Note: the PDK is modified. The flow below ran on IHP SG13G2 with a modified .lib file, in which the cells' delays, pin capacitances and power were randomly rescaled. The results are therefore not those of the original IHP SG13G2. The other PDK files (.lef, .gds, wire RC) are unchanged.

===== src/rtl/focus_stats_fifo_pkg.sv =====
// focus_stats_fifo_pkg: shared state encoding and entry packing for the focus statistics FIFO
package focus_stats_fifo_pkg;
   typedef enum logic [1:0] {IDLE = 2'd0, CLIMB = 2'd1, DESCEND = 2'd2, FOUND = 2'd3} fsm_state_e;
   localparam int POS_MSB = 47;
   localparam int POS_LSB = 32;
   localparam int VAL_MSB = 31;
   localparam int ENTRY_W = POS_MSB + 1;
endpackage


===== src/rtl/focus_stats_fifo_if.sv =====
// focus_stats_fifo_if: sample input, drain port and peak status of the focus statistics FIFO
interface focus_stats_fifo_if #(parameter int DEPTH_LOG2 = 4);
   import focus_stats_fifo_pkg::*;
   logic                  hifreq_stb;
   logic [VAL_MSB:0]      hifreq;
   logic [15:0]           lens_pos;
   logic                  pop;
   logic [ENTRY_W-1:0]    dout;
   logic                  empty;
   logic [DEPTH_LOG2:0]   count;
   logic                  overrun;
   logic [VAL_MSB:0]      peak_val;
   logic [15:0]           peak_pos;
   logic                  peak_found;
   logic [1:0]            fsm_state;
   modport master (output hifreq_stb, hifreq, lens_pos, pop,
                   input dout, empty, count, overrun, peak_val, peak_pos, peak_found, fsm_state);
   modport slave  (input hifreq_stb, hifreq, lens_pos, pop,
                   output dout, empty, count, overrun, peak_val, peak_pos, peak_found, fsm_state);
endinterface


===== src/rtl/focus_stats_fifo_peak_fsm.sv =====
// focus_peak_fsm: tracks the sharpness peak of an autofocus sweep and flags when it has been passed
module focus_peak_fsm
   import focus_stats_fifo_pkg::*;
#(
   parameter int THR_SHIFT = 3,
   parameter int DROP_N    = 3
) (
   input  logic         clk,
   input  logic         rst_n,
   input  logic         clear,
   input  logic         push,
   input  logic [31:0]  hifreq,
   input  logic [15:0]  lens_pos,
   output logic [31:0]  peak_val,
   output logic [15:0]  peak_pos,
   output logic         peak_found,
   output fsm_state_e   state
);
   fsm_state_e  state_q, state_d;
   logic [31:0] peak_val_q, peak_val_d;
   logic [15:0] peak_pos_q, peak_pos_d;
   logic [3:0]  drop_cnt_q, drop_cnt_d;
   logic [31:0] thr;
   logic        below, higher;
   assign thr    = peak_val_q - (peak_val_q >> THR_SHIFT);
   assign below  = hifreq < thr;
   assign higher = hifreq > peak_val_q;
   // state, peak and drop counter registers
   always_ff @(posedge clk or negedge rst_n) begin
      if (!rst_n) begin
         state_q    <= IDLE;
         peak_val_q <= '0;
         peak_pos_q <= '0;
         drop_cnt_q <= '0;
      end else begin
         state_q    <= state_d;
         peak_val_q <= peak_val_d;
         peak_pos_q <= peak_pos_d;
         drop_cnt_q <= drop_cnt_d;
      end
   end
   // advance only on a push; a within-band sample in DESCEND keeps the drop count
   always_comb begin
      state_d    = state_q;
      peak_val_d = peak_val_q;
      peak_pos_d = peak_pos_q;
      drop_cnt_d = drop_cnt_q;
      if (clear) begin
         state_d    = IDLE;
         peak_val_d = '0;
         peak_pos_d = '0;
         drop_cnt_d = '0;
      end else if (push) begin
         case (state_q)
            IDLE: begin
               peak_val_d = hifreq;
               peak_pos_d = lens_pos;
               state_d    = CLIMB;
            end
            CLIMB: begin
               if (higher) begin
                  peak_val_d = hifreq;
                  peak_pos_d = lens_pos;
               end else if (below) begin
                  drop_cnt_d = 4'd1;
                  state_d    = (DROP_N == 1) ? FOUND : DESCEND;
               end
            end
            DESCEND: begin
               if (higher) begin
                  peak_val_d = hifreq;
                  peak_pos_d = lens_pos;
                  drop_cnt_d = '0;
                  state_d    = CLIMB;
               end else if (below) begin
                  drop_cnt_d = drop_cnt_q + 4'd1;
                  state_d    = (drop_cnt_d == 4'(DROP_N)) ? FOUND : DESCEND;
               end
            end
            default: ;
         endcase
      end
   end
   assign peak_val   = peak_val_q;
   assign peak_pos   = peak_pos_q;
   assign peak_found = state_q == FOUND;
   assign state      = state_q;
endmodule


===== src/rtl/focus_stats_fifo.sv =====
// focus_stats_fifo: show-ahead ring FIFO of per-frame sharpness/lens pairs with peak detection
module focus_stats_fifo
   import focus_stats_fifo_pkg::*;
#(
   parameter int DEPTH_LOG2 = 4,
   parameter int THR_SHIFT  = 3,
   parameter int DROP_N     = 3
) (
   input  logic              clk,
   input  logic              rst_n,
   input  logic              en,
   input  logic              clr,
   focus_stats_fifo_if.slave bus
);
   localparam int DEPTH = 1 << DEPTH_LOG2;
   logic [ENTRY_W-1:0]    mem_q [DEPTH];
   logic [DEPTH_LOG2-1:0] wr_ptr_q, wr_ptr_d, rd_ptr_q, rd_ptr_d;
   logic [DEPTH_LOG2:0]   count_q, count_d;
   logic                  overrun_q, overrun_d;
   logic                  clear, push, pop_ok, full, empty;
   fsm_state_e            state;
   assign clear  = !en || clr;
   assign push   = en && bus.hifreq_stb;
   assign empty  = count_q == '0;
   assign full   = count_q == (DEPTH_LOG2 + 1)'(DEPTH);
   assign pop_ok = bus.pop && !empty;
   // a push into a full FIFO without a pop drops the oldest entry by advancing the read pointer
   always_comb begin
      wr_ptr_d  = clear ? '0 : push ? wr_ptr_q + 1'b1 : wr_ptr_q;
      rd_ptr_d  = clear ? '0 : (pop_ok || (push && full)) ? rd_ptr_q + 1'b1 : rd_ptr_q;
      count_d   = clear ? '0 : (push && !pop_ok && !full) ? count_q + 1'b1 :
                  (!push && pop_ok) ? count_q - 1'b1 : count_q;
      overrun_d = !clear && (overrun_q || (push && full && !pop_ok));
   end
   // pointer, occupancy and overrun registers
   always_ff @(posedge clk or negedge rst_n) begin
      if (!rst_n) begin
         wr_ptr_q  <= '0;
         rd_ptr_q  <= '0;
         count_q   <= '0;
         overrun_q <= 1'b0;
      end else begin
         wr_ptr_q  <= wr_ptr_d;
         rd_ptr_q  <= rd_ptr_d;
         count_q   <= count_d;
         overrun_q <= overrun_d;
      end
   end
   // entry storage, left unreset so it maps onto distributed RAM
   always_ff @(posedge clk) begin
      if (push && !clear) mem_q[wr_ptr_q] <= {bus.lens_pos, bus.hifreq};
   end
   focus_peak_fsm #(.THR_SHIFT(THR_SHIFT), .DROP_N(DROP_N)) u_fsm (
      .clk        (clk),
      .rst_n      (rst_n),
      .clear      (clear),
      .push       (push),
      .hifreq     (bus.hifreq),
      .lens_pos   (bus.lens_pos),
      .peak_val   (bus.peak_val),
      .peak_pos   (bus.peak_pos),
      .peak_found (bus.peak_found),
      .state      (state)
   );
   assign bus.dout      = empty ? '0 : mem_q[rd_ptr_q];
   assign bus.empty     = empty;
   assign bus.count     = count_q;
   assign bus.overrun   = overrun_q;
   assign bus.fsm_state = state;
endmodule

===== src/flat_wrapper.sv =====
// flat-port wrapper written by rule: the top's interface ports become plain ports
module focus_stats_fifo_flat import focus_stats_fifo_pkg::*;
#(
   parameter int DEPTH_LOG2 = 4,
   parameter int THR_SHIFT  = 3,
   parameter int DROP_N     = 3
)
  (clk, rst_n, en, clr, bus_hifreq_stb, bus_hifreq, bus_lens_pos, bus_pop, bus_dout, bus_empty, bus_count, bus_overrun, bus_peak_val, bus_peak_pos, bus_peak_found, bus_fsm_state);
  focus_stats_fifo_if #(.DEPTH_LOG2(DEPTH_LOG2)) bus_i ();
  input  logic clk;
  input  logic rst_n;
  input  logic en;
  input  logic clr;
  input wire logic [$bits(bus_i.hifreq_stb)-1:0] bus_hifreq_stb;
  input wire logic [$bits(bus_i.hifreq)-1:0] bus_hifreq;
  input wire logic [$bits(bus_i.lens_pos)-1:0] bus_lens_pos;
  input wire logic [$bits(bus_i.pop)-1:0] bus_pop;
  output wire logic [$bits(bus_i.dout)-1:0] bus_dout;
  output wire logic [$bits(bus_i.empty)-1:0] bus_empty;
  output wire logic [$bits(bus_i.count)-1:0] bus_count;
  output wire logic [$bits(bus_i.overrun)-1:0] bus_overrun;
  output wire logic [$bits(bus_i.peak_val)-1:0] bus_peak_val;
  output wire logic [$bits(bus_i.peak_pos)-1:0] bus_peak_pos;
  output wire logic [$bits(bus_i.peak_found)-1:0] bus_peak_found;
  output wire logic [$bits(bus_i.fsm_state)-1:0] bus_fsm_state;
  assign bus_i.hifreq_stb = bus_hifreq_stb;
  assign bus_i.hifreq = bus_hifreq;
  assign bus_i.lens_pos = bus_lens_pos;
  assign bus_i.pop = bus_pop;
  assign bus_dout = bus_i.dout;
  assign bus_empty = bus_i.empty;
  assign bus_count = bus_i.count;
  assign bus_overrun = bus_i.overrun;
  assign bus_peak_val = bus_i.peak_val;
  assign bus_peak_pos = bus_i.peak_pos;
  assign bus_peak_found = bus_i.peak_found;
  assign bus_fsm_state = bus_i.fsm_state;
  focus_stats_fifo #(.DEPTH_LOG2(DEPTH_LOG2), .THR_SHIFT(THR_SHIFT), .DROP_N(DROP_N)) u_core (.clk(clk), .rst_n(rst_n), .en(en), .clr(clr), .bus(bus_i));
endmodule

===== config.mk =====
export PLATFORM = ihp-sg13g2
export DESIGN_NAME = focus_stats_fifo_flat
export DESIGN_NICKNAME = d
export VERILOG_FILES = /design/src/rtl/focus_stats_fifo_pkg.sv /design/src/rtl/focus_stats_fifo_if.sv /design/src/rtl/focus_stats_fifo_peak_fsm.sv /design/src/rtl/focus_stats_fifo.sv /design/src/flat_wrapper.sv
export SDC_FILE = /design/constraint.sdc
export NUM_CORES = 1
export LEC_CHECK = 0
export BUFFER_PORTS_ARGS = -buffer_cell sg13g2_buf_2
export CAP_MARGIN = 20
export CORE_ASPECT_RATIO = 1.4
export CORE_MARGIN = 20
export CORE_UTILIZATION = 55
export DETAILED_ROUTE_END_ITERATION = 16
export GPL_TIMING_DRIVEN = 0
export LIB_FILES = /design/modified/sg13g2_stdcell_typ_1p20V_25C.lib
export PLACE_DENSITY = 0.86
export SYNTH_ARGS = -nofsm -noshare
export SYNTH_HDL_FRONTEND = slang
export SYNTH_SLANG_ARGS = --single-unit

===== constraint.sdc =====
create_clock -name clk -period 4.5 [get_ports clk]
set_clock_uncertainty 0.2 [all_clocks]
set_input_delay 0.675 -clock clk [delete_from_list [all_inputs] [get_ports clk]]
set_output_delay 0.675 -clock clk [all_outputs]
set_load 0.05 [all_outputs]

===== ihp-sg13g2_excerpts/config.mk =====
# Some lines of ihp-sg13g2/config.mk
# A value set with ?= is a default, which the design's own settings replace.
export DONT_USE_CELLS += \
sg13g2_lgcp_1 \
sg13g2_sighold \
sg13g2_slgcp_1 \
sg13g2_dfrbp_2
export IO_PLACER_V ?= Metal2
export IO_PLACER_H ?= Metal3
export MIN_ROUTING_LAYER    ?= Metal2
export MAX_ROUTING_LAYER    ?= Metal5

===== ihp-sg13g2_excerpts/tech.lef =====
# Some lines of ihp-sg13g2/lef/sg13g2_tech.lef
LAYER Metal1
  TYPE ROUTING ;
  DIRECTION HORIZONTAL ;
  PITCH 0.42 ;
  WIDTH 0.16 ;
END Metal1
LAYER Metal2
  TYPE ROUTING ;
  DIRECTION VERTICAL ;
  PITCH 0.48 ;
  WIDTH 0.20 ;
END Metal2
LAYER Metal3
  TYPE ROUTING ;
  DIRECTION HORIZONTAL ;
  PITCH 0.42 ;
  WIDTH 0.20 ;
END Metal3
LAYER Metal4
  TYPE ROUTING ;
  DIRECTION VERTICAL ;
  PITCH 0.48 ;
  WIDTH 0.20 ;
END Metal4
LAYER Metal5
  TYPE ROUTING ;
  DIRECTION HORIZONTAL ;
  PITCH 0.42 ;
  WIDTH 0.20 ;
END Metal5
# Some lines of ihp-sg13g2/lef/sg13g2_stdcell.lef
SITE CoreSite
  CLASS CORE ;
  SIZE 0.48 BY 3.78 ;
END CoreSite

===== ihp-sg13g2_excerpts/setRC.tcl =====
# Some lines of ihp-sg13g2/setRC.tcl
# kohm/um and pF/um, for estimates until the routed wires are extracted.
set_layer_rc -layer Metal2 -resistance 2.53519E-03 -capacitance 1.69121E-04
set_layer_rc -layer Metal3 -resistance 1.54329E-03 -capacitance 1.82832E-04
set_layer_rc -layer Metal4 -resistance 6.31424E-04 -capacitance 1.66454E-04
set_layer_rc -layer Metal5 -resistance 6.84051E-04 -capacitance 8.57431E-05
set_wire_rc -signal -resistance 2.07259E-03 -capacitance 1.73072E-04
set_wire_rc -clock -resistance 2.48603E-03 -capacitance 1.44812E-04

===== ihp-sg13g2_excerpts/modified/cells.lib =====
/* Modified .lib (not the original IHP SG13G2 values) */
/* Excerpt of the modified library that the flow read. It holds, for a selection of cell families,
   the type with the most instances after synthesis of the first run. Some cells of the worst setup
   path after layout of the first run are included. Some of that path's arcs have their delay table,
   with only the index points near the path's slews and loads. Of an arc's conditions, only those
   that set its delay on the path are kept. The other tables are samples, cut to their first index
   points. Everything else is left out. */
/* /design/modified/sg13g2_stdcell_typ_1p20V_25C.lib (modified) */
library (sg13g2_stdcell_typ_1p20V_25C) {
  delay_model : table_lookup;
  capacitive_load_unit (1,pf);
  leakage_power_unit : "1pW";
  time_unit : "1ns";
  voltage_unit : "1V";
  nom_voltage : 1.2;
  power_lut_template (POWER_7x7ds1) {
    variable_1 : input_transition_time;
    variable_2 : total_output_net_capacitance;
  }
  lu_table_template (TIMING_DELAY_7x7ds1) {
    variable_1 : input_net_transition;
    variable_2 : total_output_net_capacitance;
  }
  power_lut_template (passive_POWER_7x1ds1) {
    variable_1 : input_transition_time;
  }
  cell (sg13g2_a21oi_1) {
    area : 9.072;
    cell_leakage_power : 146.531;
    pin (Y) {
      direction : "output";
      function : "!((A1*A2)+B1)";
    }
    pin (A1) {
      direction : "input";
      capacitance : 0.00443046;
      rise_capacitance : 0.0043893;
      fall_capacitance : 0.00447162;
    }
    pin (A2) {
      direction : "input";
      capacitance : 0.00448275;
      rise_capacitance : 0.00455086;
      fall_capacitance : 0.00441465;
    }
    pin (B1) {
      direction : "input";
      capacitance : 0.00423109;
      rise_capacitance : 0.00433474;
      fall_capacitance : 0.00412745;
    }
  }
  cell (sg13g2_a21oi_2) {
    area : 14.5152;
    pin (Y) {
      direction : "output";
      function : "!((A1*A2)+B1)";
      timing () {
        related_pin : "A1";
        timing_sense : negative_unate;
        timing_type : combinational;
        cell_fall (TIMING_DELAY_7x7ds1) {
          index_1 ("0.0186, 0.0966");
          index_2 ("0.001, 0.0468, 0.078");
          values ( \
            "0.0454791, 0.168373, 0.249259", \
            "0.0802921, 0.221332, 0.302799" \
          );
        }
      }
    }
    pin (A1) {
      direction : "input";
      capacitance : 0.00854517;
      rise_capacitance : 0.00846442;
      fall_capacitance : 0.0086259;
    }
    pin (A2) {
      direction : "input";
      capacitance : 0.00893801;
      rise_capacitance : 0.0090719;
      fall_capacitance : 0.00880412;
    }
    pin (B1) {
      direction : "input";
      capacitance : 0.00829096;
      rise_capacitance : 0.00849903;
      fall_capacitance : 0.00808288;
    }
  }
  cell (sg13g2_and2_1) {
    area : 9.072;
    cell_leakage_power : 123.849;
    pin (X) {
      direction : "output";
      function : "(A*B)";
      timing () {
        related_pin : "A";
        timing_sense : positive_unate;
        timing_type : combinational;
        cell_rise (TIMING_DELAY_7x7ds1) {
          index_1 ("0.0186, 0.0966");
          index_2 ("0.001, 0.0234");
          values ( \
            "0.0888387, 0.18101", \
            "0.131973, 0.225448" \
          );
        }
      }
    }
    pin (A) {
      direction : "input";
      capacitance : 0.00383927;
      rise_capacitance : 0.003842;
      fall_capacitance : 0.00383652;
    }
    pin (B) {
      direction : "input";
      capacitance : 0.00382954;
      rise_capacitance : 0.00391014;
      fall_capacitance : 0.00374894;
    }
  }
  cell (sg13g2_buf_1) {
    area : 7.2576;
    cell_leakage_power : 103.698;
    pin (X) {
      direction : "output";
      function : "A";
      timing () {
        related_pin : "A";
        timing_sense : positive_unate;
        timing_type : combinational;
        cell_fall (TIMING_DELAY_7x7ds1) {
          index_1 ("0.0186, 0.0966, 0.174");
          index_2 ("0.001, 0.0234");
          values ( \
            "0.0637649, 0.130548", \
            "0.103432, 0.171985", \
            "0.127559, 0.197791" \
          );
        }
      }
      internal_power () {
        related_pin : "A";
        rise_power (POWER_7x7ds1) {
          index_1 ("0.0186, 0.0966, 0.174");
          index_2 ("0.001, 0.0234");
          values ( \
            "0.0098288, 0.010534", \
            "0.00936205, 0.00994007", \
            "0.00942739, 0.00985142" \
          );
        }
      }
    }
    pin (A) {
      direction : "input";
      capacitance : 0.00271607;
      rise_capacitance : 0.00275128;
      fall_capacitance : 0.00268086;
    }
  }
  cell (sg13g2_dfrbpq_1) {
    area : 48.9888;
    cell_leakage_power : 847.457;
    pin (Q) {
      direction : "output";
      function : "IQ";
      timing () {
        related_pin : "CLK";
        timing_sense : non_unate;
        timing_type : rising_edge;
        cell_fall (TIMING_DELAY_7x7ds1) {
          index_1 ("0.0186, 0.0966");
          index_2 ("0.001, 0.0234, 0.039");
          values ( \
            "0.171256, 0.232121, 0.270541", \
            "0.213002, 0.274007, 0.312579" \
          );
        }
      }
    }
    pin (CLK) {
      direction : "input";
      capacitance : 0.00351749;
      rise_capacitance : 0.00377107;
      fall_capacitance : 0.00322165;
      internal_power () {
        rise_power (passive_POWER_7x1ds1) {
          index_1 ("0.0186, 0.0966");
          values ( \
            "0.0176749, 0.0170568" \
          );
        }
      }
    }
    pin (D) {
      direction : "input";
      capacitance : 0.00180292;
      rise_capacitance : 0.0017901;
      fall_capacitance : 0.00181574;
    }
    pin (RESET_B) {
      direction : "input";
      capacitance : 0.00646006;
      rise_capacitance : 0.00647267;
      fall_capacitance : 0.00644954;
    }
    ff (IQ,IQN) {
      clear : "RESET_B'";
      clocked_on : "CLK";
      next_state : "D";
    }
  }
  cell (sg13g2_inv_1) {
    area : 5.4432;
    cell_leakage_power : 101.435;
    pin (Y) {
      direction : "output";
      function : "!(A)";
      timing () {
        related_pin : "A";
        timing_sense : negative_unate;
        timing_type : combinational;
        cell_rise (TIMING_DELAY_7x7ds1) {
          index_1 ("0.0186, 0.0966");
          index_2 ("0.001, 0.0234, 0.039");
          values ( \
            "0.0197421, 0.081501, 0.123012", \
            "0.0382401, 0.122284, 0.165448" \
          );
        }
      }
    }
    pin (A) {
      direction : "input";
      capacitance : 0.00326889;
      rise_capacitance : 0.00332789;
      fall_capacitance : 0.00320991;
    }
  }
  cell (sg13g2_mux2_1) {
    area : 18.144;
    cell_leakage_power : 288.217;
    pin (X) {
      direction : "output";
      function : "(!S*A0)+(S*A1)";
      timing () {
        related_pin : "S";
        timing_sense : negative_unate;
        timing_type : combinational;
        when : "(A0 * !A1)";
        cell_fall (TIMING_DELAY_7x7ds1) {
          index_1 ("0.0186, 0.0966, 0.174");
          index_2 ("0.001, 0.0234");
          values ( \
            "0.176031, 0.259949", \
            "0.21843, 0.302256", \
            "0.245448, 0.329124" \
          );
        }
      }
      internal_power () {
        related_pin : "S";
        rise_power (POWER_7x7ds1) {
          index_1 ("0.0186, 0.0966");
          index_2 ("0.001, 0.0234");
          values ( \
            "0.0137967, 0.0143752", \
            "0.0136579, 0.014207" \
          );
        }
      }
    }
    pin (A0) {
      direction : "input";
      capacitance : 0.00380935;
      rise_capacitance : 0.00386752;
      fall_capacitance : 0.00375117;
    }
    pin (A1) {
      direction : "input";
      capacitance : 0.00395192;
      rise_capacitance : 0.00400985;
      fall_capacitance : 0.00389398;
    }
    pin (S) {
      direction : "input";
      capacitance : 0.00691892;
      rise_capacitance : 0.00698233;
      fall_capacitance : 0.00685552;
    }
  }
  cell (sg13g2_nand2_1) {
    area : 7.2576;
    cell_leakage_power : 70.6837;
    pin (Y) {
      direction : "output";
      function : "!(A*B)";
    }
    pin (A) {
      direction : "input";
      capacitance : 0.00438661;
      rise_capacitance : 0.00445001;
      fall_capacitance : 0.00432321;
    }
    pin (B) {
      direction : "input";
      capacitance : 0.00452674;
      rise_capacitance : 0.00470597;
      fall_capacitance : 0.0043475;
    }
  }
  cell (sg13g2_nand2b_2) {
    area : 14.5152;
    pin (Y) {
      direction : "output";
      function : "!(!A_N*B)";
      timing () {
        related_pin : "A_N";
        timing_sense : positive_unate;
        timing_type : combinational;
        cell_fall (TIMING_DELAY_7x7ds1) {
          index_1 ("0.0966, 0.174");
          index_2 ("0.001, 0.0468, 0.078");
          values ( \
            "0.182357, 0.33768, 0.437252", \
            "0.221323, 0.378558, 0.478166" \
          );
        }
      }
    }
    pin (A_N) {
      direction : "input";
      capacitance : 0.00334351;
      rise_capacitance : 0.00339278;
      fall_capacitance : 0.00329427;
    }
    pin (B) {
      direction : "input";
      capacitance : 0.0085358;
      rise_capacitance : 0.00867674;
      fall_capacitance : 0.00839487;
    }
  }
  cell (sg13g2_nor2_1) {
    area : 7.2576;
    cell_leakage_power : 126.044;
    pin (Y) {
      direction : "output";
      function : "!(A+B)";
    }
    pin (A) {
      direction : "input";
      capacitance : 0.00340556;
      rise_capacitance : 0.00337364;
      fall_capacitance : 0.00343748;
    }
    pin (B) {
      direction : "input";
      capacitance : 0.00326935;
      rise_capacitance : 0.0033519;
      fall_capacitance : 0.00318678;
    }
  }
  cell (sg13g2_nor3_1) {
    area : 9.072;
    pin (Y) {
      direction : "output";
      function : "!(A+B+C)";
      timing () {
        related_pin : "C";
        timing_sense : negative_unate;
        timing_type : combinational;
        cell_fall (TIMING_DELAY_7x7ds1) {
          index_1 ("0.0966, 0.174, 0.3294");
          index_2 ("0.001, 0.0234");
          values ( \
            "0.0625989, 0.157665", \
            "0.0789496, 0.202999", \
            "0.0992618, 0.270468" \
          );
        }
      }
    }
    pin (A) {
      direction : "input";
      capacitance : 0.0033723;
      rise_capacitance : 0.00332655;
      fall_capacitance : 0.00341804;
    }
    pin (B) {
      direction : "input";
      capacitance : 0.00338493;
      rise_capacitance : 0.00337417;
      fall_capacitance : 0.00339571;
    }
    pin (C) {
      direction : "input";
      capacitance : 0.00324661;
      rise_capacitance : 0.00333332;
      fall_capacitance : 0.0031599;
    }
  }
  cell (sg13g2_o21ai_1) {
    area : 9.072;
    cell_leakage_power : 124.107;
    pin (Y) {
      direction : "output";
      function : "!((A1+A2)*B1)";
      timing () {
        related_pin : "A2";
        timing_sense : negative_unate;
        timing_type : combinational;
        cell_rise (TIMING_DELAY_7x7ds1) {
          index_1 ("0.0186, 0.0966, 0.174");
          index_2 ("0.001, 0.0234");
          values ( \
            "0.0538051, 0.199055", \
            "0.0808656, 0.231833", \
            "0.0998586, 0.263851" \
          );
        }
      }
    }
    pin (A1) {
      direction : "input";
      capacitance : 0.00485503;
      rise_capacitance : 0.00498842;
      fall_capacitance : 0.00472164;
    }
    pin (A2) {
      direction : "input";
      capacitance : 0.00481046;
      rise_capacitance : 0.00507966;
      fall_capacitance : 0.00454127;
    }
    pin (B1) {
      direction : "input";
      capacitance : 0.00462187;
      rise_capacitance : 0.00475145;
      fall_capacitance : 0.00449228;
    }
  }
  cell (sg13g2_or2_1) {
    area : 9.072;
    cell_leakage_power : 166.598;
    pin (X) {
      direction : "output";
      function : "(A+B)";
      timing () {
        related_pin : "A";
        timing_sense : positive_unate;
        timing_type : combinational;
        cell_rise (TIMING_DELAY_7x7ds1) {
          index_1 ("0.0186, 0.0966");
          index_2 ("0.001, 0.0234");
          values ( \
            "0.079477, 0.172501", \
            "0.131878, 0.225639" \
          );
        }
      }
    }
    pin (A) {
      direction : "input";
      capacitance : 0.00283906;
      rise_capacitance : 0.00282819;
      fall_capacitance : 0.00284992;
    }
    pin (B) {
      direction : "input";
      capacitance : 0.00264169;
      rise_capacitance : 0.0027013;
      fall_capacitance : 0.00258206;
    }
  }
  cell (sg13g2_tiehi) {
    area : 7.2576;
    cell_leakage_power : 56.3241;
    pin (L_HI) {
      direction : "output";
      function : "1";
    }
  }
  cell (sg13g2_xnor2_1) {
    area : 14.5152;
    pin (Y) {
      direction : "output";
      function : "!(A^B)";
      timing () {
        related_pin : "A";
        timing_sense : positive_unate;
        timing_type : combinational;
        when : "B";
        cell_fall (TIMING_DELAY_7x7ds1) {
          index_1 ("0.0186, 0.0966, 0.174");
          index_2 ("0.001, 0.0234, 0.039");
          values ( \
            "0.0626498, 0.147796, 0.20436", \
            "0.0939259, 0.179251, 0.235946", \
            "0.114553, 0.200299, 0.256932" \
          );
        }
      }
    }
    pin (A) {
      direction : "input";
      capacitance : 0.00573423;
      rise_capacitance : 0.00576808;
      fall_capacitance : 0.00570037;
    }
    pin (B) {
      direction : "input";
      capacitance : 0.00519008;
      rise_capacitance : 0.0052118;
      fall_capacitance : 0.00516835;
    }
  }
  cell (sg13g2_xor2_1) {
    area : 14.5152;
    cell_leakage_power : 225.477;
    pin (X) {
      direction : "output";
      function : "(A^B)";
    }
    pin (A) {
      direction : "input";
      capacitance : 0.00586018;
      rise_capacitance : 0.00592992;
      fall_capacitance : 0.00579042;
    }
    pin (B) {
      direction : "input";
      capacitance : 0.00523832;
      rise_capacitance : 0.00532111;
      fall_capacitance : 0.00515554;
    }
  }
}

Results with the modified .lib:
# The excerpt's cells in the synthesized netlist of the first run
# synth_cell_usage
cell	n	area_um2
mux2_1	842	15277.2
dfrbpq_1	836	40954.6
buf_1	331	2402.3
nor2_1	151	1095.9
nand2_1	113	820.1
a21oi_1	91	825.6
o21ai_1	79	716.7
inv_1	63	342.9
and2_1	32	290.3
xor2_1	31	450.0
xnor2_1	29	420.9
nor3_1	21	190.5
or2_1	17	154.2
nand2b_2	2	29.0
a21oi_2	1	14.5
tiehi	1	7.3
other types (23)	567	12427.8
all cells	3207	76419.9

# Slew, load and delay along the final worst setup path of the first run
# Loads are pin plus wire capacitance. Wire resistance can move a delay away from a plain table lookup.
# layout_path_start
path_kind	reg-to-reg
launch_clock_arrival_ns	0.4706
# layout_path_arcs
cell	pins	edge_in_out	wire_delay_in_ns	input_transition_ns	fanout	output_load_pF	arc_delay_ns	t_out_ns
dfrbpq_1	CLK->Q	rise->fall	0.0000	0.0358	2	0.0118	0.2097	0.6803
buf_2	A->X	fall->fall	0.0001	0.0494	2	0.0148	0.1136	0.7940
buf_2	A->X	fall->fall	0.0002	0.0427	8	0.0550	0.1732	0.9674
nand2b_2	A_N->Y	fall->fall	0.0007	0.1124	3	0.0252	0.2722	1.2403
a221oi_1	B2->Y	fall->rise	0.0003	0.1324	2	0.0121	0.3113	1.5519
nor3_1	C->Y	rise->fall	0.0001	0.2705	1	0.0060	0.1255	1.6775
a22oi_1	A2->Y	fall->rise	0.0000	0.0910	2	0.0209	0.2624	1.9399
o21ai_1	A2->Y	rise->fall	0.0006	0.2610	2	0.0160	0.1628	2.1032
buf_1	A->X	fall->fall	0.0004	0.1218	1	0.0046	0.1222	2.2258
buf_1	A->X	fall->fall	0.0000	0.0331	1	0.0042	0.0808	2.3066
buf_1	A->X	fall->fall	0.0000	0.0284	1	0.0066	0.0855	2.3922
xnor2_1	A->Y	fall->fall	0.0001	0.0361	2	0.0106	0.1062	2.4984
(+5 left out)	n/a	n/a	n/a	n/a	n/a	n/a	n/a	n/a
a22oi_1	A1->Y	fall->rise	0.0020	0.0637	2	0.0118	0.1699	3.6727
nor3_2	B->Y	rise->fall	0.0001	0.1920	1	0.0058	0.1065	3.7794
o21ai_1	A2->Y	fall->rise	0.0001	0.0685	2	0.0168	0.1759	3.9553
nor4_2	D->Y	rise->fall	0.0002	0.1897	1	0.0082	0.1017	4.0572
nor4_2	A->Y	fall->rise	0.0001	0.0821	1	0.0045	0.2022	4.2594
buf_2	A->X	rise->rise	0.0000	0.1384	2	0.0241	0.1727	4.4322
a21oi_2	A1->Y	rise->fall	0.0006	0.0747	2	0.0103	0.0980	4.5308
o21ai_1	A1->Y	fall->rise	0.0001	0.0775	2	0.0110	0.1468	4.6777
nand3_1	A->Y	rise->fall	0.0001	0.1319	1	0.0048	0.1541	4.8319
buf_4	A->X	fall->fall	0.0000	0.1342	5	0.0342	0.1638	4.9957
nand2_2	A->Y	fall->rise	0.0006	0.0518	1	0.0080	0.0595	5.0559
mux2_1	S->X	rise->fall	0.0001	0.0523	1	0.0030	0.2018	5.2578
# layout_path_end
t_arrival_ns	5.2578
required_ns	4.6440
path_slack_ns	-0.6138

Results with the modified .lib:
==> results of run 1 <==
==> worst max path at each step <==
| stage | start | to | slack (ns) | cells after the start |
|---|---|---|---|---|
| 2_1_floorplan | u_core.u_fsm.peak_val[5] | u_core.u_fsm.drop_cnt_q[0] | -0.31 | 25 |
| 3_3_place_gp | bus_hifreq[0] | u_core.u_fsm.peak_val[24] | -1.65 | 25 |
| 3_5_place_dp | bus_hifreq[0] | u_core.u_fsm.peak_pos[4] | -2.99 | 28 |
| 4_1_cts | u_core.u_fsm.peak_val[5] | u_core.u_fsm.drop_cnt_q[0] | -0.58 | 25 |
| 5_1_grt | u_core.u_fsm.peak_val[12] | u_core.u_fsm.drop_cnt_q[0] | -0.86 | 25 |
| 6_report | u_core.u_fsm.peak_val[9] | u_core.u_fsm.drop_cnt_q[0] | -0.61 | 28 |
==> stage by stage <==
stage,util,instances,cell area [sq um]
after floorplan,-,3974,82020
after global placement,0.6080,4092,83090
after detailed placement,0.6226,4368,85100
after CTS,0.6754,4558,92310
after global routing,0.6801,4598,92940
final,0.6801,4598,92940
==> cell usage after synthesis (2+ instances only) <==
library cell     number
sg13g2_nor3_1        21
sg13g2_mux2_1       842
sg13g2_and4_1         3
sg13g2_a22oi_1       22
sg13g2_buf_1        331
sg13g2_xor2_1        31
sg13g2_buf_2         18
sg13g2_nor2b_2        2
sg13g2_nand3b_1       4
sg13g2_or3_1          3
sg13g2_nand2_2        2
sg13g2_nand2b_2       2
sg13g2_nor3_2         2
sg13g2_nor2b_1       68
sg13g2_buf_4          9
sg13g2_o21ai_1       79
sg13g2_xnor2_1       29
sg13g2_or2_1         17
sg13g2_dfrbpq_1     836
sg13g2_inv_1         63
sg13g2_nor4_1        24
sg13g2_buf_8          8
sg13g2_nand2b_1      62
sg13g2_or4_1          4
sg13g2_a21o_1        20
sg13g2_nand3_1       35
sg13g2_nor2_1       151
sg13g2_and3_1         7
sg13g2_a21oi_1       91
sg13g2_and2_1        32
sg13g2_mux4_1       228
sg13g2_nand2_1      113
sg13g2_nand4_1       16
sg13g2_a221oi_1      27
==> cell families after synthesis <==
family	share of synthesized area
flops	0.5359
xor+xnor	0.01140
mux	0.3136
buf+inv	0.04283
compound gates	0.03214
simple gates	0.06403
other cells	0.00009497
==> worst reg2reg max path: cells and delay by family (launching register included) <==
kind / cells / stage delay [ns]
buffers and inverters: 8 / 1.10
XOR/XNOR: 1 / 0.11
AO/OA/AOI/OAI: 9 / 1.67
multiplexers: 1 / 0.20
AND/OR/NAND/NOR: 9 / 1.49
flip-flops: 1 / 0.21
==> where the power goes <==
part / internal [W] / switching [W] / total, W
Clock: 0.00714 / 0.00256 / 0.00971
Combinational: 0.00113 / 0.000932 / 0.00206
Sequential: 0.0166 / 0.000126 / 0.0168
==> flip-flops by register name (all words and copies together) (netlist names) <==
signal	cells
u_core.bus.count	5
u_core.bus.overrun	1
u_core.mem_q	768
u_core.rd_ptr_q	4
u_core.u_fsm.drop_cnt_q	4
u_core.u_fsm.peak_pos	16
u_core.u_fsm.peak_val	32
u_core.u_fsm.state	2
u_core.wr_ptr_q	4
==> per-layer routing <==
| layer | global-route usage | part of all wire | vias to the layer above |
|---|---|---|---|
| Metal3 | 0.1980 | 0.40 | 1684 |
| Metal1 | - | - | 14469 |
| Metal4 | 0.01820 | 0.087 | 24 |
| Metal2 | 0.3554 | 0.51 | 15043 |
| Metal5 | 0.0003369 | 0.0017 | - |
==> layout make-up <==
type                       count  area, sq um  area share
sequential                   836        40970      0.4408
clock inverter                 1        10.89   0.0001171
clock buffer                 129         5851     0.06296
tie                          768         5574     0.05997
timing repair buffer         504         4746     0.05107
inverter                      63        346.6    0.003729
buffer                       357         3006     0.03235
multi-input combinational   1940        32440      0.3490
==> timing repair <==
item | CTS | global route
setup buffers | 65 | 48
gates resized for setup | 156 | 63
pin swaps | 60 | 45
setup endpoints to repair | 101 | 74
==> Implementation_results.wiki, run 1 <==
{| class="wikitable"
! Metric !! Value
|-
| Worst min-delay path startpoint || u_core.bus.overrun
|-
| Final estimated routing congestion in global placement || around 0.51
|-
| Cells after Synth || around 3200
|-
| Most frequent CP cell || sg13g2_a22oi_1
|-
| Hold Path Cell Cnt || 2
|-
| Netlist Area Pre-Place || ~76000 sq um
|-
| Count of buffers inserted at the top-level ports || around 120
|-
| Vias/cell || just under 7
|-
| Hold slack || ~0.16 ns
|-
| Total routing usage reported by global routing || 0.1384
|-
| Antenna cells || 0
|-
| Die span in x || 355.0 um
|-
| Maximum number of pins on one net before global-route repair || 17
|-
| Endpoint of the worst hold path || u_core.bus.overrun
|-
| Kind of cell adding the most delay to the critical path || compound AO/OA/AOI/OAI gates
|-
| CTS Sinks || around 840
|-
| Share of the clock period used by the worst path || 1.136
|-
| Setup total negative slack || -9.539 ns
|-
| Per-instance average area after synthesis || roughly 24 sq um
|-
| Filler Cells Inserted || roughly 5500
|-
| Final count of negative-setup-slack endpoints || 52
|-
| Worst Tran Pin Value || approximately 1.1 ns
|-
| Final nets || around 4600
|-
| Die area || roughly 170000 sq um
|-
| CTS H-tree lvls || 4
|-
| CTS root buf || sg13g2_buf_16
|-
| Total number of vias || about 31000
|-
| Floorplan die height || between 400 and 500 um
|-
| Post-layout minimum cycle time || about 5.1 ns
|-
| Wirelength, routed || about 190000 um
|-
| Wl on Metal2 || 96340 um
|-
| Endpoint of the worst register-to-register path || u_core.u_fsm.drop_cnt_q[0]
|-
| Global-route wire length before repair || roughly 260000 um
|-
| Worst IR Drop VDD || around 0.004 V
|-
| Detailed-routed wire length on Metal3 || roughly 74000 um
|-
| Startpoint of the worst register-to-register path || u_core.u_fsm.peak_val[9]
|-
| First-iteration detailed-routing DRC count || roughly 2500
|-
| CP max stage delay || 0.31 ns
|-
| Data arrival at the endpoint of the critical path || 5.26 ns
|-
| Slew Limit Fails || 0
|-
| FF-to-FF path depth || 28
|-
| Data required time at the worst endpoint || 4.64 ns
|-
| Number of hold violations in the final report || 0
|-
| Count of synthesis-stage warnings from yosys || 1
|-
| Outcome || finished with violations
|-
| CP max FO || 8
|-
| Flops & latches, synth || between 800 and 900
|-
| Number of tapcells || 0
|-
| Maximum clock path buffer count || 3
|-
| Antenna violations before repair || 0
|-
| Clock tree from TritonCTS || built
|-
| Total power || around 0.029 W
|-
| Unrepaired setup endpoints after global routing || true
|-
| # Max-Cap Violations || 0
|-
| Area growth from synthesis to layout || 21.62%
|-
| Top-area cell type share of the netlist area || 0.5359
|-
| Proportion of layout cells with a drive suffix above 1 || 0.09548
|-
| Most used cells in the layout excluding fill and tap cells || 842 x sg13g2_mux2_1, 829 x sg13g2_dfrbpq_1, 768 x sg13g2_tiehi
|-
| Top cells by area in the synthesized netlist || sg13g2_dfrbpq_1 54%, sg13g2_mux2_1 20%, sg13g2_mux4_1 11%
|-
| Kind of start point of the critical path || flip-flop
|-
| Kind of end point of the critical path || flip-flop
|-
| Max-fanout violation count || 1
|-
| Detailed-route DRC error count || 0
|-
| Crit path setup slack, layout || -0.6138 ns
|-
| Post-synthesis sequential area ratio || 0.5359
|-
| Type of the tightest min-delay check || flip-flop to flip-flop
|-
| CP max-delay cell || sg13g2_a221oi_1
|-
| Prevailing post-synth register cell || sg13g2_dfrbpq_1
|-
| Via count of the first global-routing pass || roughly 30000
|-
| Rel. slew slack || 0.5760
|-
| # rows || 115
|-
| Leak || between 3000 and 4000 nW
|-
| Clock latency on the worst-skew pair || 0.48 ns
|-
| CTS Buf Count || between 100 and 150
|-
| Post-CTS Hold Fix Bufs || 0
|-
| Starting density of the core || 0.5592
|-
| Critical setup path kind || flip-flop to flip-flop
|-
| Power density over cell area || 306.9 nW/um^2
|-
| Register-to-register path setup slack || -0.61 ns
|-
| Global-route congestion overflow total || 0
|-
| Core area || about 140000 sq um
|-
| Metal4 WL post-DR || roughly 16000 um
|-
| DP Worst Slack || -2.986 ns
|-
| Number of top-level pins || between 150 and 200
|-
| 1st-pass router iterations || 5
|-
| Violated checks || max-fanout violations, negative setup slack
|-
| Leading cell type in the layout, fill and taps excluded || sg13g2_mux2_1
|-
| Post-synthesis cell type count || 39
|-
| Largest area contributor in the netlist || sg13g2_dfrbpq_1
|-
| Routed Antenna Nets || 0
|-
| DPL Wire Length || ~140000 um
|-
| Buf/Inv on CP || 8
|-
| Achievable frequency || between 0.15 and 0.2 GHz
|-
| Clock-pin slew on the worst setup and hold paths || ~0.04 ns
|-
| Wirelength per Cell || approximately 41 um
|}
Note: power is estimated with default switching activity, not from simulation.
==> inputs of run 2 (changes only) <==
--- a/config.mk
+++ b/config.mk
@@ -9,11 +9,11 @@
 export CAP_MARGIN = 20
 export CORE_ASPECT_RATIO = 1.4
 export CORE_MARGIN = 20
-export CORE_UTILIZATION = 55
+export CORE_UTILIZATION = 50
 export DETAILED_ROUTE_END_ITERATION = 16
 export GPL_TIMING_DRIVEN = 0
 export LIB_FILES = /design/modified/sg13g2_stdcell_typ_1p20V_25C.lib
-export PLACE_DENSITY = 0.86
+export PLACE_DENSITY = 0.8
 export SYNTH_ARGS = -nofsm -noshare
 export SYNTH_HDL_FRONTEND = slang
 export SYNTH_SLANG_ARGS = --single-unit
Results with the modified .lib:
==> Implementation_results.wiki, run 2 (synthesis gave the netlist of run 1 again) <==
{| class="wikitable"
! Metric !! Value
|-
| Final nets || ~4600
|-
| Wirelength per Cell || roughly 41 um
|-
| Wl on Metal2 || slightly below 100000 um
|-
| Routed Antenna Nets || 0
|-
| Placed cell count || 4368
|-
| Leading cell type in the layout, fill and taps excluded || sg13g2_mux2_1
|-
| Outcome || finished with violations
|-
| Proportion of layout cells with a drive suffix above 1 || 0.09561
|-
| Leak || around 4500 nW
|-
| Flip-flop count of the largest register, all copies and words added || 768
|-
| Rel. slew slack || 0.6079
|-
| CP max stage delay || 0.31 ns
|-
| Worst Tran Pin Value || 0.9831 ns
|-
| Violated checks || max-fanout violations, negative setup slack
|-
| Number of hold violations in the final report || 0
|-
| Maximum clock path buffer count || 3
|-
| CTS Buf Count || 122
|-
| Crit path setup slack, layout || -0.7223 ns
|-
| Count of buffers inserted at the top-level ports || ~120
|-
| # rows || approximately 120
|-
| Hold slack || 0.1489 ns
|-
| Detailed-route DRC error count || 0
|-
| Slew Limit Fails || 0
|-
| Power density over cell area || between 300 and 400 nW/um^2
|-
| Kind of end point of the critical path || flip-flop
|-
| Achievable frequency || 0.1915 GHz
|-
| Post-layout util || 0.6152
|-
| Clock tree from TritonCTS || built
|-
| Setup total negative slack || -5.624 ns
|-
| Critical setup path kind || flip-flop to flip-flop
|-
| Standard cell area after detailed placement || between 80000 and 90000 sq um
|-
| Data required time at the worst endpoint || about 4.7 ns
|-
| Antenna violations before repair || 3
|-
| Vias/cell || about 6.7
|-
| Via count of the first global-routing pass || a little under 30000
|-
| # Max-Cap Violations || 0
|-
| Final estimated routing congestion in global placement || 0.5000
|-
| Starting density of the core || 0.5059
|-
| Startpoint of the worst register-to-register path || u_core.u_fsm.peak_val[7]
|-
| Maximum number of pins on one net before global-route repair || 17
|-
| Die span in x || 370.4 um
|-
| Floorplan die height || ~500 um
|-
| Global-route wire length before repair || between 200000 and 300000 um
|-
| Max-fanout violation count || 1
|-
| CP Launch Point || u_core.u_fsm.peak_val[7]
|-
| Filler Cells Inserted || ~6900
|-
| Core area || around 150000 sq um
|-
| Kind of start point of the critical path || flip-flop
|-
| First-iteration detailed-routing DRC count || 2478
|-
| Kind of cell adding the most delay to the critical path || compound AO/OA/AOI/OAI gates
|-
| Unrepaired setup endpoints after global routing || true
|-
| Most used cells in the layout excluding fill and tap cells || 842 x sg13g2_mux2_1, 830 x sg13g2_dfrbpq_1, 768 x sg13g2_tiehi
|-
| Final count of negative-setup-slack endpoints || 43
|-
| Post-layout minimum cycle time || 5.222 ns
|-
| CTS root buf || sg13g2_buf_16
|-
| Data arrival at the endpoint of the critical path || between 5 and 6 ns
|-
| Area growth from synthesis to layout || 21.59%
|-
| Wirelength, routed || 185900 um
|-
| 1st-pass router iterations || 5
|-
| Clock latency on the worst-skew pair || 0.49 ns
|-
| CP max FO || 8
|-
| Total routing usage reported by global routing || 0.1268
|-
| CP max-delay cell || sg13g2_a221oi_1
|-
| Most flops, register || u_core.mem_q
|-
| Post-route cell area || a little over 90000 sq um
|-
| CTS Sinks || ~840
|-
| Total number of vias || 30468
|-
| Buf/Inv on CP || 6
|-
| DPL Wire Length || approximately 140000 um
|-
| Worst IR Drop VDD || 0.006366 V
|-
| Share of the clock period used by the worst path || 1.161
|-
| Detailed-routed wire length on Metal3 || about 74000 um
|-
| Metal4 WL post-DR || around 13000 um
|-
| Type of the tightest min-delay check || flip-flop to flip-flop
|-
| Number of top-level pins || 160
|-
| Final instance count without filler cells || 4581
|-
| Antenna cells || 0
|-
| Number of tapcells || 0
|-
| CTS H-tree lvls || 4
|-
| Clock-pin slew on the worst setup and hold paths || 0.04 ns
|-
| Worst min-delay path startpoint || u_core.bus.overrun
|-
| Die area || 186200 sq um
|-
| Global-route congestion overflow total || 0
|}
## run 2: metrics by stage
step	power (W)	worst slack [ns]
global placement	0.01865	-1.611
floorplan	0.01834	-0.3065
global route	0.02890	-0.9847
detailed placement	0.01874	-3.133
CTS	0.02844	-0.4692
finish	0.02854	-0.7223
## run 2: worst register-to-register path, stage delays in order (launching register included)
cell	delay [ns]
sg13g2_dfrbpq_1	0.25
sg13g2_buf_8	0.12
sg13g2_buf_2	0.16
sg13g2_nand2b_1	0.21
sg13g2_a21oi_2	0.12
sg13g2_o21ai_1	0.23
sg13g2_nor2b_2	0.25
sg13g2_a221oi_1	0.15
sg13g2_buf_2	0.16
sg13g2_a221oi_1	0.31
sg13g2_or2_1	0.27
sg13g2_xor2_1	0.09
sg13g2_a221oi_1	0.27
sg13g2_nand4_1	0.28
sg13g2_buf_4	0.20
sg13g2_a22oi_1	0.17
sg13g2_nor3_2	0.12
sg13g2_o21ai_1	0.19
sg13g2_nor4_2	0.10
sg13g2_nor4_2	0.21
sg13g2_buf_2	0.19
sg13g2_a21oi_2	0.11
sg13g2_o21ai_1	0.14
sg13g2_nand3_1	0.16
sg13g2_buf_4	0.16
sg13g2_nand2_2	0.06
sg13g2_mux2_1	0.20
## run 2: path summary, 6_finish.rpt
path | endpoint | slack [ns] | depth (start not counted)
worst max-delay path | u_core.u_fsm.drop_cnt_q[0] | -0.72 | 26
worst min-delay path | u_core.bus.overrun | 0.15 | 2
worst max register to register | u_core.u_fsm.drop_cnt_q[0] | -0.72 | 26
worst min register to register | u_core.bus.overrun | 0.15 | 2
max in group asynchronous | u_core.bus.count[4] | 2.20 | 5
min in group asynchronous | u_core.u_fsm.state[0] | 0.55 | 2
## run 2: per-layer routing
| layer | part of all wire | track usage |
|---|---|---|
| Metal2 | 0.53 | 0.3328 |
| Metal3 | 0.40 | 0.1814 |
| Metal4 | 0.068 | 0.009458 |
| Metal5 | 0.00074 | 0 |
## run 2: power breakdown
part / switching (W) / internal (W) / total (W)
Combinational: 0.000918 / 0.00113 / 0.00205
Sequential: 0.000118 / 0.0166 / 0.0167
Clock: 0.00260 / 0.00714 / 0.00975
Total: 0.00364 / 0.0249 / 0.0285
## run 2: final cells by class
| class | instances | area (sq um) | share of cell area |
|---|---|---|---|
| Buffer | 357 | 3123 | 0.03361 |
| Clock buffer | 129 | 5851 | 0.06297 |
| Clock inverter | 1 | 10.89 | 0.0001172 |
| Inverter | 63 | 346.6 | 0.003730 |
| Multi-Input combinational cell | 1940 | 32410 | 0.3488 |
| Sequential cell | 836 | 40970 | 0.4409 |
| Tie cell | 768 | 5574 | 0.05999 |
| Timing Repair Buffer | 487 | 4641 | 0.04995 |
## run 2: repair_timing
action                     in CTS  in global routing
cloned                          0                  0
resized for setup             149                 58
hold buffers                    0                  0
setup buffers                  78                 16
pin swaps                      55                 26
setup endpoints to repair     102                 73
==> inputs of run 3 (changes only) <==
==> constraint.sdc (replaced) <==
create_clock -name clk -period 4.5 [get_ports clk]
set_clock_uncertainty 0.2 [all_clocks]
set_input_delay 0.45 -clock clk [delete_from_list [all_inputs] [get_ports clk]]
set_output_delay 0.45 -clock clk [all_outputs]
set_load 0.05 [all_outputs]
Results with the modified .lib:
==> Implementation_results.wiki, run 3 (synthesis gave the netlist of run 1 again) <==
{| class="wikitable"
! Metric !! Value
|-
| Outcome || finished with violations
|-
| Violated checks || max-fanout violations, negative setup slack
|-
| CTS Sinks || 836
|-
| Final nets || roughly 4600
|-
| Die span in x || 370.4 um
|-
| Data arrival at the endpoint of the critical path || between 5 and 6 ns
|-
| Rel. slew slack || 0.5953
|-
| Top sig layer || Metal5
|-
| Most used cells in the layout excluding fill and tap cells || 842 x sg13g2_mux2_1, 829 x sg13g2_dfrbpq_1, 768 x sg13g2_tiehi
|-
| # rows || between 100 and 150
|-
| Endpoint of the worst register-to-register path || u_core.u_fsm.drop_cnt_q[0]
|-
| Wl on Metal2 || a little under 100000 um
|-
| Total number of vias || 30471
|-
| Worst IR Drop VDD || between 0.005 and 0.006 V
|-
| First-iteration detailed-routing DRC count || ~2600
|-
| Standard cell area after detailed placement || roughly 85000 sq um
|-
| Register-to-register path setup slack || -0.66 ns
|-
| Buf/Inv on CP || 8
|-
| CTS root buf || sg13g2_buf_16
|-
| Number of tapcells || 0
|-
| Vias/cell || about 6.6
|-
| FF-to-FF path depth || 28
|-
| Kind of end point of the critical path || flip-flop
|-
| Routed Antenna Nets || 0
|-
| Post-CTS Hold Fix Bufs || 0
|-
| Wirelength per Cell || between 40 and 50 um
|-
| CP max stage delay || 0.27 ns
|-
| Proportion of layout cells with a drive suffix above 1 || 0.09035
|-
| Kind of cell adding the most delay to the critical path || simple AND/OR/NAND/NOR gates
|-
| Logic gate share of total power || 0.071
|-
| Share of the clock period used by the worst path || 1.146
|-
| Count of buffers inserted at the top-level ports || 118
|-
| Floorplan die height || 502.6 um
|-
| Power density over cell area || between 300 and 400 nW/um^2
|-
| Unrepaired setup endpoints after global routing || true
|-
| Final estimated routing congestion in global placement || between 0.5 and 0.6
|-
| Detailed-routed wire length on Metal3 || between 70000 and 80000 um
|-
| Antenna violations before repair || 0
|-
| Slew Limit Fails || 0
|-
| Kind of start point of the critical path || flip-flop
|-
| Die area || 186200 sq um
|-
| Critical setup path kind || flip-flop to flip-flop
|-
| CTS Buf Count || approximately 120
|-
| Number of top-level pins || 160
|-
| Fraction of power consumed by sequential logic || 0.588
|-
| Type of the tightest min-delay check || input pin to flip-flop
|-
| Post-layout minimum cycle time || a little over 5 ns
|-
| CP max FO || 8
|-
| Post-route cell area || roughly 93000 sq um
|-
| # Max-Cap Violations || 0
|-
| Global-route wire length before repair || 258800 um
|-
| Area growth from synthesis to layout || 21.30%
|-
| DP Worst Slack || -3.016 ns
|-
| Filler Cells Inserted || about 6900
|-
| Max-fanout violation count || 3
|-
| Crit path setup slack, layout || -0.6587 ns
|-
| Final count of negative-setup-slack endpoints || 26
|-
| Clock tree from TritonCTS || built
|-
| Clock Power Share || 0.341
|-
| Maximum clock path buffer count || 3
|-
| Via count of the first global-routing pass || between 20000 and 30000
|-
| Wirelength, routed || roughly 190000 um
|-
| DPL Wire Length || 143400 um
|-
| Achievable frequency || 0.1938 GHz
|-
| Metal4 WL post-DR || 13380 um
|-
| Core area || between 150000 and 200000 sq um
|-
| Total internal power || around 0.025 W
|-
| Endpoint of the worst hold path || u_core.mem_q[0][19]
|-
| Switching share of power || 0.1268
|-
| Clock-pin slew on the worst setup and hold paths || ~0.03 ns
|-
| Maximum number of pins on one net before global-route repair || 17
|-
| Worst Tran Pin Value || between 1 and 1.5 ns
|-
| Switching pwr || 0.003614 W
|-
| CP max-delay cell || sg13g2_a221oi_1
|-
| CTS H-tree lvls || 4
|-
| Total routing usage reported by global routing || 0.1258
|-
| Flip-flop count of the largest register, all copies and words added || between 700 and 800
|-
| Starting density of the core || 0.5059
|-
| Detailed-route DRC error count || 0
|-
| Startpoint of the worst register-to-register path || u_core.u_fsm.peak_val[7]
|-
| 1st-pass router iterations || 5
|-
| Leading cell type in the layout, fill and taps excluded || sg13g2_mux2_1
|-
| Clock latency on the worst-skew pair || between 0.4 and 0.5 ns
|-
| Global-route congestion overflow total || 0
|-
| Hold Path Cell Cnt || 2
|-
| Data required time at the worst endpoint || around 4.7 ns
|-
| Leak || around 4500 nW
|-
| Number of hold violations in the final report || 0
|-
| Worst min-delay path startpoint || bus_hifreq[19]
|-
| Most flops, register || u_core.mem_q
|}
## run 3: power by group through the flow
stage	registers, W	logic [W]	clock network [W]
floorplan	0.0169	0.00143	0
global placement	0.0169	0.00176	0
detailed placement	0.0169	0.00184	0
CTS	0.0167	0.00194	0.00970
global route	0.0168	0.00215	0.00995
finish	0.0167	0.00203	0.00972
## run 3: repair_timing
item	CTS	global route
pin swaps	46	45
setup buffers	58	46
gates resized for setup	120	56
setup endpoints to repair	95	68
## run 3: per-stage QoR
stage | power [W] | utilization | std cells | hold WS [ns] | setup TNS, ns
6_report | 0.02850 | 0.6137 | 4595 | 0.09695 | -5.114
5_1_grt | 0.02885 | 0.6137 | 4593 | 0.009832 | -14.36
4_1_cts | 0.02839 | 0.6091 | 4552 | 0.02765 | -5.984
3_5_place_dp | 0.01875 | 0.5633 | 4368 | 0.1430 | -117.71
3_3_place_gp | 0.01866 | 0.5500 | 4092 | 0.1333 | -83.53
2_1_floorplan | 0.01834 | - | 3974 | 0.1176 | -1.252
## run 3: layout make-up
cell class                 count  area (sq um)  share of cell area
tie                          768          5574             0.06013
inverter                      63         344.7            0.003719
antenna                        2         10.89           0.0001174
timing repair buffer         497          4531             0.04887
clock inverter                 1         10.89           0.0001174
multi-input combinational   1940         32420              0.3497
buffer                       359          2994             0.03229
sequential                   836         40970              0.4419
clock buffer                 129          5851             0.06312
## run 3: how the worst max path moves through the flow
stage / from / slack [ns] / end / depth (start not counted)
floorplan: u_core.u_fsm.peak_val[5] / -0.31 / u_core.u_fsm.drop_cnt_q[0] / 25
global placement: bus_hifreq[0] / -2.12 / u_core.u_fsm.peak_pos[2] / 25
detailed placement: bus_hifreq[0] / -3.02 / u_core.u_fsm.peak_pos[4] / 28
CTS: u_core.u_fsm.peak_val[5] / -0.63 / u_core.u_fsm.drop_cnt_q[0] / 25
global route: u_core.u_fsm.peak_val[10] / -0.96 / u_core.u_fsm.drop_cnt_q[0] / 30
finish: u_core.u_fsm.peak_val[7] / -0.66 / u_core.u_fsm.drop_cnt_q[0] / 28
## run 3: per-layer routing
| layer | track usage | vias up |
|---|---|---|
| Metal1 | - | 14471 |
| Metal5 | 0 | - |
| Metal3 | 0.1835 | 1389 |
| Metal2 | 0.3255 | 14594 |
| Metal4 | 0.009775 | 17 |
